==> config.mk <==
export PLATFORM = asap7
export DESIGN_NAME = lsu_mem_master
export DESIGN_NICKNAME = d
export VERILOG_FILES = /design/src/rtl/lsu_mem_master.sv
export SDC_FILE = /design/constraint.sdc
export NUM_CORES = 1
export LEC_CHECK = 0
export BUFFER_PORTS_ARGS = -buffer_cell BUFx4_ASAP7_75t_R
export CAP_MARGIN = 40
export CORE_UTILIZATION = 51
export CORNER = WC
export CTS_BUF_LIST = BUFx4_ASAP7_75t_R
export CTS_CLUSTER_SIZE = 40
export DETAILED_ROUTE_END_ITERATION = 16
export PLACE_DENSITY_LB_ADDON = 0.15
export SETUP_SLACK_MARGIN = 5.0
export SYNTH_ARGS = -nofsm -noshare
export SYNTH_HDL_FRONTEND = slang
export SYNTH_SLANG_ARGS = --single-unit
export TNS_END_PERCENT = 10
==> constraint.sdc <==
# times in ps, capacitances in fF
create_clock -name clk -period 540 [get_ports clk]
set_clock_uncertainty 10 [all_clocks]
set_input_delay 108 -clock clk [delete_from_list [all_inputs] [get_ports clk]]
set_output_delay 108 -clock clk [all_outputs]
set_load 1 [all_outputs]
==> src/rtl/lsu_mem_master.sv <==
// lsu_mem_master: MEM-stage load/store initiator for the pipelined MIPS core.
// It turns byte-addressed LB/LBU/LH/LHU/LW/SB/SH/SW requests into accesses on
// a word-addressed data memory. Sub-word stores become a read-modify-write
// that holds the pipeline for one extra cycle.
//
// Ports:
//   clk, rst                  clock; synchronous active-high reset
//   req_valid/req_write/req_size/req_unsigned/req_addr/req_wdata
//                             request, sampled only while stall=0
//   stall                     pipeline hold (MERGE state)
//   load_data, load_valid     registered, extended load result and its pulse
//   fault                     one-cycle pulse for a rejected request
//   MemRead, MemWrite, Address, WriteData, ReadData
//                             word-addressed data memory port
module lsu_mem_master #(
    parameter int WORD_SHIFT = 2,
    parameter int MEM_WORDS  = 2101
) (
    input  logic        clk,
    input  logic        rst,
    input  logic        req_valid,
    input  logic        req_write,
    input  logic [1:0]  req_size,
    input  logic        req_unsigned,
    input  logic [31:0] req_addr,
    input  logic [31:0] req_wdata,
    output logic        stall,
    output logic [31:0] load_data,
    output logic        load_valid,
    output logic        fault,
    output logic        MemRead,
    output logic        MemWrite,
    output logic [31:0] Address,
    output logic [31:0] WriteData,
    input  logic [31:0] ReadData
);

    typedef enum logic {IDLE, MERGE} state_t;

    state_t      state, state_nxt;
    logic [31:0] index;
    logic        bad, accept, reject, sub_store;
    logic [7:0]  ld_byte;
    logic [15:0] ld_half;
    logic [31:0] ld_ext;

    // Read-modify-write context captured in the read cycle.
    logic [31:0] lat_word;
    logic [31:0] lat_idx;
    logic [1:0]  lat_lane;
    logic        lat_half;
    logic [15:0] lat_wdata;
    logic [31:0] merged;

    assign index = req_addr >> WORD_SHIFT;

    always_comb begin
        bad = (req_size == 2'b11)
           || (req_size == 2'b01 && req_addr[0])
           || (req_size == 2'b10 && req_addr[1:0] != 2'b00)
           || (index >= 32'(MEM_WORDS));
    end

    assign accept    = (state == IDLE) && req_valid && !bad;
    assign reject    = (state == IDLE) && req_valid && bad;
    assign sub_store = accept && req_write && (req_size != 2'b10);

    // Little-endian lane select; a half-word starts at lane {addr[1],0}.
    assign ld_byte = ReadData[{req_addr[1:0], 3'b000} +: 8];
    assign ld_half = ReadData[{req_addr[1], 4'b0000} +: 16];

    always_comb begin
        case (req_size)
            2'b00:   ld_ext = req_unsigned ? {24'h0, ld_byte} : {{24{ld_byte[7]}}, ld_byte};
            2'b01:   ld_ext = req_unsigned ? {16'h0, ld_half} : {{16{ld_half[15]}}, ld_half};
            default: ld_ext = ReadData;
        endcase
    end

    // Per-lane merge: a lane takes new data only if the stored byte/half
    // covers it; the upper byte of a half goes to the odd lane.
    for (genvar b = 0; b < 4; b++) begin : g_lane
        localparam logic [1:0] LANE = 2'(b);
        logic hit;
        assign hit = lat_half ? (lat_lane[1] == LANE[1]) : (lat_lane == LANE);
        assign merged[8*b +: 8] = !hit ? lat_word[8*b +: 8]
                                : (lat_half && LANE[0]) ? lat_wdata[15:8]
                                : lat_wdata[7:0];
    end

    always_comb begin
        state_nxt = state;
        stall     = (state == MERGE);
        MemRead   = 1'b0;
        MemWrite  = 1'b0;
        Address   = 32'h0;
        WriteData = 32'h0;
        case (state)
            IDLE: begin
                if (accept) begin
                    Address = index;
                    if (!req_write) begin
                        MemRead = 1'b1;
                    end else if (req_size == 2'b10) begin
                        MemWrite  = 1'b1;
                        WriteData = req_wdata;
                    end else begin
                        MemRead   = 1'b1;
                        state_nxt = MERGE;
                    end
                end
            end
            MERGE: begin
                MemWrite  = 1'b1;
                Address   = lat_idx;
                WriteData = merged;
                state_nxt = IDLE;
            end
            default: state_nxt = IDLE;
        endcase
        // Reset wins over everything, including a pending merge write.
        if (rst) begin
            MemRead   = 1'b0;
            MemWrite  = 1'b0;
            Address   = 32'h0;
            WriteData = 32'h0;
        end
    end

    always_ff @(posedge clk) begin
        if (rst) begin
            state      <= IDLE;
            load_data  <= 32'h0;
            load_valid <= 1'b0;
            fault      <= 1'b0;
            lat_word   <= 32'h0;
            lat_idx    <= 32'h0;
            lat_lane   <= 2'b00;
            lat_half   <= 1'b0;
            lat_wdata  <= 16'h0;
        end else begin
            state      <= state_nxt;
            load_valid <= accept && !req_write;
            fault      <= reject;
            if (accept && !req_write)
                load_data <= ld_ext;
            if (sub_store) begin
                lat_word  <= ReadData;
                lat_idx   <= index;
                lat_lane  <= req_addr[1:0];
                lat_half  <= req_size[0];
                lat_wdata <= req_wdata[15:0];
            end
        end
    end

endmodule

Word-level counts from Yosys, hierarchy flattened
Cells that the tools add are included.
Word-level totals
  bits in registers: 116
  output and inout bits: 101
Cells by class
  order comparisons: 1
  eq/ne operators: 7
  shift operators: 2
  muxes and demuxes: 33
  bitwise operators: 2
  reductions and logical operators: 16
Operators by type and width (count)
  $mux 32: 7
  $pmux 32 s2: 3
  $mux 8: 5
  $shiftx 32x6->16: 1
  $shiftx 32x6->8: 1
  $ge 30x12->1 const B: 1
  $mux 30: 1
  $mux 1: 15
  $eq 2x2->1 const B: 4
  $logic_and 1x1->1: 8
  $eq 2x1->1 const B: 2
  $logic_not 2->1: 2
  $pmux 1 s2: 2
  $logic_or 1x1->1: 3
  $logic_not 1->1: 2
  $ne 2x2->1 const B: 1
  $not 1->1: 2
  $reduce_bool 2->1: 1

Depth between registers and ports, before layout
Gate-level depths: netlist (run 1).
  depth in word-level cells: 10
  depth in mapped cells: 8
  depth with buffers taken out: 5

Worst setup path after synthesis (run 1)
No wires, ideal clock.
  kind: in2out
  start: in req_addr[25]
  end: out WriteData[10]
  arrival: 465.7 ps
  required time: 422.0 ps
  path slack: -43.7 ps
  stages on the path: 7
  path buffers: 2
  cells stage by stage: OR4x1 OR4x1 NOR3x1 BUFx3 AND5x1 BUFx3 AO21x1
On the way
  word-level cells in the longest chain between the ends: 7
Ends and longest elaborated chain
  start: declaration: line 25  | input logic [31:0] req_addr,
  $ge 30x12->1: line 61  | || (index >= 32'(MEM_WORDS));
  $logic_or 1x1->1: line 61
  $logic_not 1->1: line 64  | assign accept = (state == IDLE) && req_valid && !bad;
  $logic_and 1x1->1: line 64
  $mux 32: line 100  | if (accept) begin
  $pmux 32 s2: line 98  | case (state)
  $mux 32: line 122  | if (rst) begin
  end: declaration: line 34  | output logic [31:0] WriteData,
No other way between the ends.

Worst setup path after layout (run 1)
  start: in req_addr[24]
  end: out WriteData[18]
Same word-level chain as after synthesis.

==> impl_metrics.ini, run 1 <==
[route]
drc_errors = 0
wl_m3_mm = 1.245
first_pass_iters = 4
drt_iter0_markers = 352
routed.top_layer = M5
m2_length_mm = 1.036
drt.antenna.violating_nets = 0
wl_m4_um = 262
routed_wirelength_mm = 2.681
viasPerCell = 7.438
vias = 8561
wire_per_inst_um = 2.329

[grt]
grt_max_degree = 80
gr-usage-all-layers_pct = 11.78
grt_pass1_vias = 7860
grt-ovfl-total = 0
grt_pass1_wl_mm = 4.045

[final_layout]
fin_area_um2 = 131.7
n_antenna_cell = 0
regArea_um2 = 33.83
nets = 1136
layout-drive-gt1-share_pct = 45.55
fillers = 1170
syn_to_final_growth_pct = 23.77
multi_input_comb_area_um2 = 56.95
post-route-util_pct = 63.85
fin_cells = 1151

[synth]
ys_types = 33
synthTopCellsByArea = DFFHQNx1 (32%), AOI221x1 (12%), AND3x1 (7.5%)
seq_area_frac_synth_pct = 31.78
synth_top_area_cell = DFFHQNx1
netlist_area_um2 = 106.4
ys_seq_elements = 116
syn_avg_cell_area_um2 = 0.1252
yosysWarningCount = 1
synth_top_area_share_pct = 31.78
synth_cells = 850

[placed_design]
place_congestion = 0.5922
dp.cells = 1104
dp_worst_setup_slack_ps = -69.18
postPlaceCellArea_um2 = 126.0
dpl.hpwl_mm = 1.995
io_buffer_count = 201

[clock_tree]
cts-htree-levels = 4
clock_latency_ps = 107
cts_root_buffer = BUFx4
cts.clk_slew.worst_paths_ps = 31
postCtsHoldBufs = 0
cts_made_buffers = 17
cts_tree = done
numClockSinks = 116
clockBufferDepth = 2

[sta]
setup_viol = 64
finalSetupTns_ps = -2247
timing.final.crit_share_pct = 109.7
timing.final.crit_period_ps = 592.5
hold_viol = 0
fmax_mhz = 1688
rsz0062_at_grt = true
slew_violations = 0
max_slew_margin_pct = 31.21
worstMarginPinSlew_ps = 220.1
hold_slack_ps = 41.03
layout_setup_ws_ps = -52.50

[power]
p_sw_share_pct = 26.46
p_seq_share_pct = 50.5
p_leak_nw = 2042
total_power_mw = 0.3954
power_switching_mw = 0.1046
p_per_area_nw_per_um2 = 3002
combPwrFrac_pct = 14.7
internal-power_mw = 0.2888
ir_drop_v = 0.001355
clkPwrFrac_pct = 34.8

[worst_hold_path]
hp-class = input pin to flip-flop

[floorplanning]
core_area_um2 = 206.3
start_util_pct = 51.59
die_h_um = 16.45
ios = 204
row_count = 53
die-area_um2 = 270.5
die_w_um = 16.45

[setup_path]
crit_chain = BUFx6f, OR4x1, OR4x1, NOR3x1, AND5x2, BUFx3, AO21x1, BUFx4f
cp.arrival_ps = 475
path_max_fanout = 6
crit_slowest_cell = AND5x2
cpMostUsedCell = OR4x1
worstSetupPathType = input pin to output pin
worstPathRequired_ps = 422
start_kind = input pin
cp-end-kind = output pin
max_stage_delay_ps = 74

[status]
violations = setup timing
status = finished with violations

[run]
maxCapViolations = 0
## synth_stat cells
library cell  instances
OR3x1                 2
OA211x2              49
AO222x2               7
AND2x2               38
AO22x1                2
AO32x1               12
AO21x1               47
AOI211x1              2
OA21x2               19
TIELOx1               1
OR5x2                 1
NAND3x1               1
AND5x1                2
OR2x2                18
AO31x2               16
NAND2x1              44
OA22x2               16
AO221x1               9
BUFx6f               13
OR4x1                 4
AND4x1                1
NOR2x1                3
OR4x2                 1
BUFx2                82
BUFx3                16
NOR3x1                1
AND3x1               91
AOI221x1             63
DFFHQNx1            116
INVx1               152
BUFx4f                1
AOI22x1              17
OR5x1                 3
## routing by layer
metal / GRT usage [%] / vias to the layer above
M7: 0 / -
M4: 3.899 / 137
M6: 0 / 0
M3: 21.72 / 536
M1: - / 3334
M2: 28.30 / 4554
M5: 4.043 / 0
## cell type report
type                       count  share of cell area, %
clock buffer                  21                  1.627
clock inverter                10                 0.5755
inverter                     152                  5.047
multi-input combinational    469                  43.23
sequential                   116                  25.68
tap                          106                  2.346
tie                            2                0.06641
timing repair buffer         275                  21.43
## sequential cells by signal (all words and copies together), names as in the netlist
| name | count |
|---|---|
| lat_half | 1 |
| fault | 1 |
| load_data | 32 |
| load_valid | 1 |
| lat_lane | 2 |
| lat_wdata | 16 |
| lat_word | 32 |
| lat_idx | 30 |
| stall | 1 |
## logic make-up after synthesis
| kind of cell | count (synthesis) | synth area share, % |
|---|---|---|
| buf+inv | 264 | 15.07 |
| compound gates | 259 | 35.44 |
| simple gates | 210 | 17.67 |
| flops | 116 | 31.78 |
| other cells | 1 | 0.04110 |
## placed cells by master, fill, tap and decap left out, types with 41 or more instances in the layout
master,netlist,layout
AO21x1,47,47
AOI221x1,63,63
DFFHQNx1,116,116
NAND2x1,44,41
AND3x1,91,90
OA211x2,49,49
INVx1,152,152
BUFx4,0,179
BUFx2,82,48
## path summary, 6_finish.rpt
path                                  from                          to  slack, ps  cells after the start
setup / recovery              req_addr[24]               WriteData[18]        -53                      8
hold / removal                   req_write       load_valid$_SDFF_PP0_         41                      3
setup reg to reg          stall$_SDFF_PP0_  load_data[18]$_SDFFE_PP0P_         78                      7
hold reg to reg   lat_idx[22]$_SDFFE_PP0P_    lat_idx[22]$_SDFFE_PP0P_         78                      2
## what timing repair did
item | CTS | global route
cloned | 0 | 4
resized for setup | 48 | 32
pin swaps | 2 | 8
endpoints found under the setup margin | 64 | 64
setup buffers | 2 | 10
## worst max-delay path: cells and delay by family
family                 cells  cell delay [ps]
AND/OR/NAND/NOR            4              238
buffers and inverters      3               91
AO/OA/AOI/OAI              1               34
## power by group through the flow
stage          combinational (mW)  sequential [mW]  clock [mW]
2_1_floorplan              0.0327            0.208           0
3_3_place_gp               0.0567            0.208           0
3_5_place_dp               0.0567            0.208           0
4_1_cts                    0.0572            0.200       0.138
5_1_grt                    0.0604            0.200       0.145
6_report                   0.0581            0.200       0.138
(Power assumes the default switching activity.)
==> run 2, diff against run 1 <==
--- a/config.mk
+++ b/config.mk
@@ -10,8 +10,8 @@
 export CORE_UTILIZATION = 51
 export CORNER = WC
 export CTS_BUF_LIST = BUFx4_ASAP7_75t_R
-export CTS_CLUSTER_SIZE = 40
 export DETAILED_ROUTE_END_ITERATION = 16
+export MAX_ROUTING_LAYER = M5
 export PLACE_DENSITY_LB_ADDON = 0.15
 export SETUP_SLACK_MARGIN = 5.0
 export SYNTH_ARGS = -nofsm -noshare
==> impl_metrics.ini, run 2 (synthesized netlist as in run 1, its figures left out) <==
[sta]
hold_slack_ps = 40.72
hold_viol = 0
worstMarginPinSlew_ps = 260.1
max_slew_margin_pct = 18.73
layout_setup_ws_ps = -53.36
finalSetupTns_ps = -2130
fmax_mhz = 1685
slew_violations = 0
setup_viol = 46
timing.final.crit_share_pct = 109.9
rsz0062_at_grt = true
timing.final.crit_period_ps = 593.4

[setup_path]
crit_slowest_cell = AND5x2
worstPathRequired_ps = 422
start_kind = input pin
crit_chain = BUFx12f, OR4x1, OR4x1, NOR3x1, AND5x2, BUFx6f, AO21x1, BUFx4f
cp-end-kind = output pin
rrSetupSlack_ps = 78
max_stage_delay_ps = 80
path_max_fanout = 11
critPathTopFamily = simple AND/OR/NAND/NOR gates
path_buf_inv = 3
cpMostUsedCell = OR4x1
cp.arrival_ps = 475
worstSetupPathType = input pin to output pin

[worst_hold_path]
hp-class = input pin to flip-flop

[grt]
grt_pass1_wl_mm = 4.131
grt_pass1_vias = 8018
grt_max_degree = 80
gr-usage-all-layers_pct = 15.58
grt-ovfl-total = 0

[status]
status = finished with violations
violations = setup timing

[clock_tree]
clock_latency_ps = 107
cts_made_buffers = 17
numClockSinks = 116
postCtsHoldBufs = 0
cts_root_buffer = BUFx4
cts-htree-levels = 4
cts_tree = done
clockBufferDepth = 2
cts.clk_slew.worst_paths_ps = 34

[floorplanning]
die_w_um = 16.45
ios = 204
die-area_um2 = 270.5
start_util_pct = 51.59
core_area_um2 = 206.3
row_count = 53
die_h_um = 16.45

[route]
wl_m4_um = 249
wire_per_inst_um = 2.332
vias = 8575
routed_wirelength_mm = 2.670
viasPerCell = 7.489
m2_length_mm = 1.016
wl_m3_mm = 1.264
drc_errors = 0
routed.top_layer = M5
drt_iter0_markers = 346
first_pass_iters = 4
drt.antenna.violating_nets = 0

[final_layout]
layout_commonest_cell = BUFx4
final_cell_mix = BUFx4 (170), INVx1 (152), DFFHQNx1 (116), AND3x1 (90), AOI221x1 (63)
fin_cells = 1145
layout-drive-gt1-share_pct = 45.04
n_antenna_cell = 0
syn_to_final_growth_pct = 23.41
nets = 1129
fin_area_um2 = 131.4
reg_top3 = lat_word: 32 flops, load_data: 32 flops, lat_idx: 30 flops
fillers = 1162
post-route-util_pct = 63.66

[power]
combPwrFrac_pct = 14.5
internal-power_mw = 0.2862
power_switching_mw = 0.1093
p_per_area_nw_per_um2 = 3027
p_sw_share_pct = 27.50
total_power_mw = 0.3976
ir_drop_v = 0.001343
clkPwrFrac_pct = 35.3
p_seq_share_pct = 50.2
p_leak_nw = 2035

[placed_design]
dp_worst_setup_slack_ps = -70.10
postPlaceCellArea_um2 = 126.0
dpl.hpwl_mm = 2.004
io_buffer_count = 201
dp.cells = 1104
place_congestion = 0.6602

[run]
maxCapViolations = 0
[run 2: power by group through the flow]
stage          registers (mW)  clock network, mW  logic [mW]
6_report                0.200              0.140      0.0578
5_1_grt                 0.199              0.148      0.0601
4_1_cts                 0.200              0.141      0.0574
3_5_place_dp            0.208                  0      0.0567
3_3_place_gp            0.208                  0      0.0567
2_1_floorplan           0.208                  0      0.0327
[run 2: area by class of cell]
class	instances	area [µm²]	share of cell area, %
Timing Repair Buffer	268	27.92	21.26
Tap cell	106	3.091	2.353
Clock buffer	19	1.939	1.476
Tie cell	2	0.08748	0.06660
Clock inverter	13	1.064	0.8103
Inverter	152	6.648	5.062
Multi-Input combinational cell	469	56.77	43.22
Sequential cell	116	33.83	25.75
[run 2: what timing repair did]
action / CTS / global route
cloned: 2 / 0
pin swaps: 9 / 4
setup buffers: 5 / 2
resized for setup: 62 / 17
endpoints found under the setup margin: 64 / 64
hold endpoints to repair: 0 / 0
[run 2: worst paths after layout]
| kind | startpoint | to | cells after the start |
|---|---|---|---|
| hold / removal | req_write | load_valid$_SDFF_PP0_ | 3 |
| setup / recovery | req_addr[21] | WriteData[11] | 8 |
| hold reg to reg | lat_idx[18]$_SDFFE_PP0P_ | lat_idx[18]$_SDFFE_PP0P_ | 2 |
| setup reg to reg | stall$_SDFF_PP0_ | load_data[18]$_SDFFE_PP0P_ | 7 |
[run 2: worst min-delay path, stage by stage]
cell and delay (ps):
BUFx4 33, INVx1 15, AND3x1 25
[run 2: metal layers]
layer / GRT usage, % / up-vias
M1: - / 3321
M2: 28.64 / 4594
M6: - / 0
M3: 22.77 / 521
M7: - / -
M5: 4.059 / 0
M4: 3.208 / 139
==> run 3, diff against run 2 <==
--- a/config.mk
+++ b/config.mk
@@ -7,7 +7,9 @@
 export LEC_CHECK = 0
 export BUFFER_PORTS_ARGS = -buffer_cell BUFx4_ASAP7_75t_R
 export CAP_MARGIN = 40
-export CORE_UTILIZATION = 51
+export CELL_PAD_IN_SITES_DETAIL_PLACEMENT = 1
+export CELL_PAD_IN_SITES_GLOBAL_PLACEMENT = 2
+export CORE_UTILIZATION = 32
 export CORNER = WC
 export CTS_BUF_LIST = BUFx4_ASAP7_75t_R
 export DETAILED_ROUTE_END_ITERATION = 16
==> impl_metrics.ini, run 3 (synthesized netlist as in run 1, its figures left out) <==
[clock_tree]
cts-htree-levels = 4
clockBufferDepth = 2
clock_latency_ps = 111
cts_tree = done
postCtsHoldBufs = 0
cts_root_buffer = BUFx4
cts.clk_slew.worst_paths_ps = 38
numClockSinks = 116
cts_made_buffers = 17

[placed_design]
dp_worst_setup_slack_ps = -84.17
place_congestion = 0.6019
dpl.hpwl_mm = 2.394
postPlaceCellArea_um2 = 127.1
io_buffer_count = 201

[route]
wire_per_inst_um = 2.705
routed_wirelength_mm = 3.184
drt.antenna.violating_nets = 0
first_pass_iters = 4
drc_errors = 0
vias = 8692
viasPerCell = 7.385
drt_iter0_markers = 186

[grt]
grt_pass1_wl_mm = 4.730
grt-ovfl-total = 0
grt_max_degree = 65
grt_pass1_vias = 8249
gr-usage-all-layers_pct = 12.05

[sta]
max_slew_margin_pct = 32.40
slew_violations = 0
worstMarginPinSlew_ps = 216.3
timing.final.crit_period_ps = 596.7
hold_viol = 0
fmax_mhz = 1676
layout_setup_ws_ps = -56.71
setup_viol = 46
timing.final.crit_share_pct = 110.5
rsz0062_at_grt = true

[final_layout]
layout-drive-gt1-share_pct = 45.54
syn_to_final_growth_pct = 26.81
nets = 1133
fin_area_um2 = 135.0
final_cell_mix = BUFx4 (174), INVx1 (151), DFFHQNx1 (116), AND3x1 (90), AOI221x1 (63)
reg_top3 = lat_word: 32 flops, load_data: 32 flops, lat_idx: 30 flops
fillers = 2051
layout_commonest_cell = BUFx4
n_antenna_cell = 0

[setup_path]
endpoint = WriteData[20]
cp-end-kind = output pin
cp.arrival_ps = 479
rrSetupSlack_ps = 70
worstPathRequired_ps = 422
worstSetupPathDepth = 8
path_max_fanout = 21
rr_worst_depth = 7
rr_startpoint = stall$_SDFF_PP0_
crit_start = req_addr[12]
crit_chain = BUFx4, OR5x1, AO21x1, NAND2x1, AND5x2, BUFx6f, AO21x1, BUFx4
crit_slowest_cell = OR5x1
path_buf_inv = 3
critPathTopFamily = simple AND/OR/NAND/NOR gates
max_stage_delay_ps = 74
r2r_end = load_data[19]$_SDFFE_PP0P_
worstSetupPathType = input pin to output pin
start_kind = input pin

[power]
p_per_area_nw_per_um2 = 3097
ir_drop_v = 0.001035
p_leak_nw = 2062

[run]
maxCapViolations = 0

[floorplanning]
core_area_um2 = 329.2
die-area_um2 = 409.5
ios = 204
die_h_um = 20.24
start_util_pct = 32.33
die_w_um = 20.24
row_count = 67

[status]
status = finished with violations
violations = setup timing

[worst_hold_path]
hp-class = input pin to flip-flop
[run 3: changes by cell type in the layout (fill, tap and decap cells not counted), sizes merged]
cell and change:
CKINVDC +9, INV -7, BUF +2
[run 3: cell type report]
class,instances,area (µm²),area share (%)
clock buffers,17,1.735,1.286
clock inverters,15,3.499,2.593
inverters,152,6.663,4.937
multi-input cells,469,57.05,42.27
flip-flops and latches,116,33.83,25.06
well taps,134,3.907,2.895
tie cells,2,0.08748,0.06482
repair buffers,272,28.20,20.89
[run 3: worst min-delay path by stage]
stage	startpoint	end	cells past startpoint
after floorplan	lat_idx[11]$_SDFFE_PP0P_	lat_idx[11]$_SDFFE_PP0P_	1
final	req_write	load_valid$_SDFF_PP0_	3
after detailed placement	lat_idx[14]$_SDFFE_PP0P_	lat_idx[14]$_SDFFE_PP0P_	2
after CTS	req_write	load_valid$_SDFF_PP0_	3
after global placement	lat_idx[26]$_SDFFE_PP0P_	lat_idx[26]$_SDFFE_PP0P_	2
after global routing	req_write	load_valid$_SDFF_PP0_	3
[run 3: layer usage]
| layer | global-route usage (%) | wire (µm) | part of all wire [%] | vias to the layer above |
|---|---|---|---|---|
| M1 | - | - | - | 3329 |
| M2 | 22.81 | 1406 | 44 | 4794 |
| M3 | 16.97 | 1423 | 45 | 433 |
| M4 | 2.468 | 205 | 6.4 | 136 |
| M5 | 3.132 | 149 | 4.7 | 0 |
| M6 | - | 0 | 0 | 0 |
| M7 | - | 0 | 0 | - |
[run 3: worst reg2reg max path, stage by stage, from the launching register on]
cell and delay (ps):
DFFHQNx1 88, AND2x2 41, AND2x2 37, BUFx2 60, INVx1 37, OR5x2 92
BUFx6f 45, AOI22x1 36
[run 3: what timing repair did]
action / 4_1_cts / 5_1_grt
gates cloned: 1 / 1
setup buffers: 5 / 5
endpoints found under the setup margin: 64 / 64
pin swaps: 8 / 8
gates resized for setup: 56 / 16
[run 3: report_power, final]
part / switching [mW] / internal [mW] / total [mW]
sequential: 0.0000223 / 0.199 / 0.199
combinational: 0.0280 / 0.0290 / 0.0587
clock: 0.100 / 0.0602 / 0.160
total: 0.128 / 0.288 / 0.418
[run 3: metrics by stage]
step | utilization (%) | power, mW | instances | TNS (ps) | hold slack [ps]
floorplan | - | 0.2404 | 851 | -379.8 | 72.88
global placement | 38.60 | 0.2660 | 1133 | -7199 | 77.44
detailed placement | 38.60 | 0.2660 | 1133 | -7447 | 77.32
CTS | 40.76 | 0.4202 | 1171 | -2233 | 33.35
global route | 41.00 | 0.4305 | 1177 | -2826 | 31.14
finish | 41.00 | 0.4180 | 1177 | -2142 | 37.78
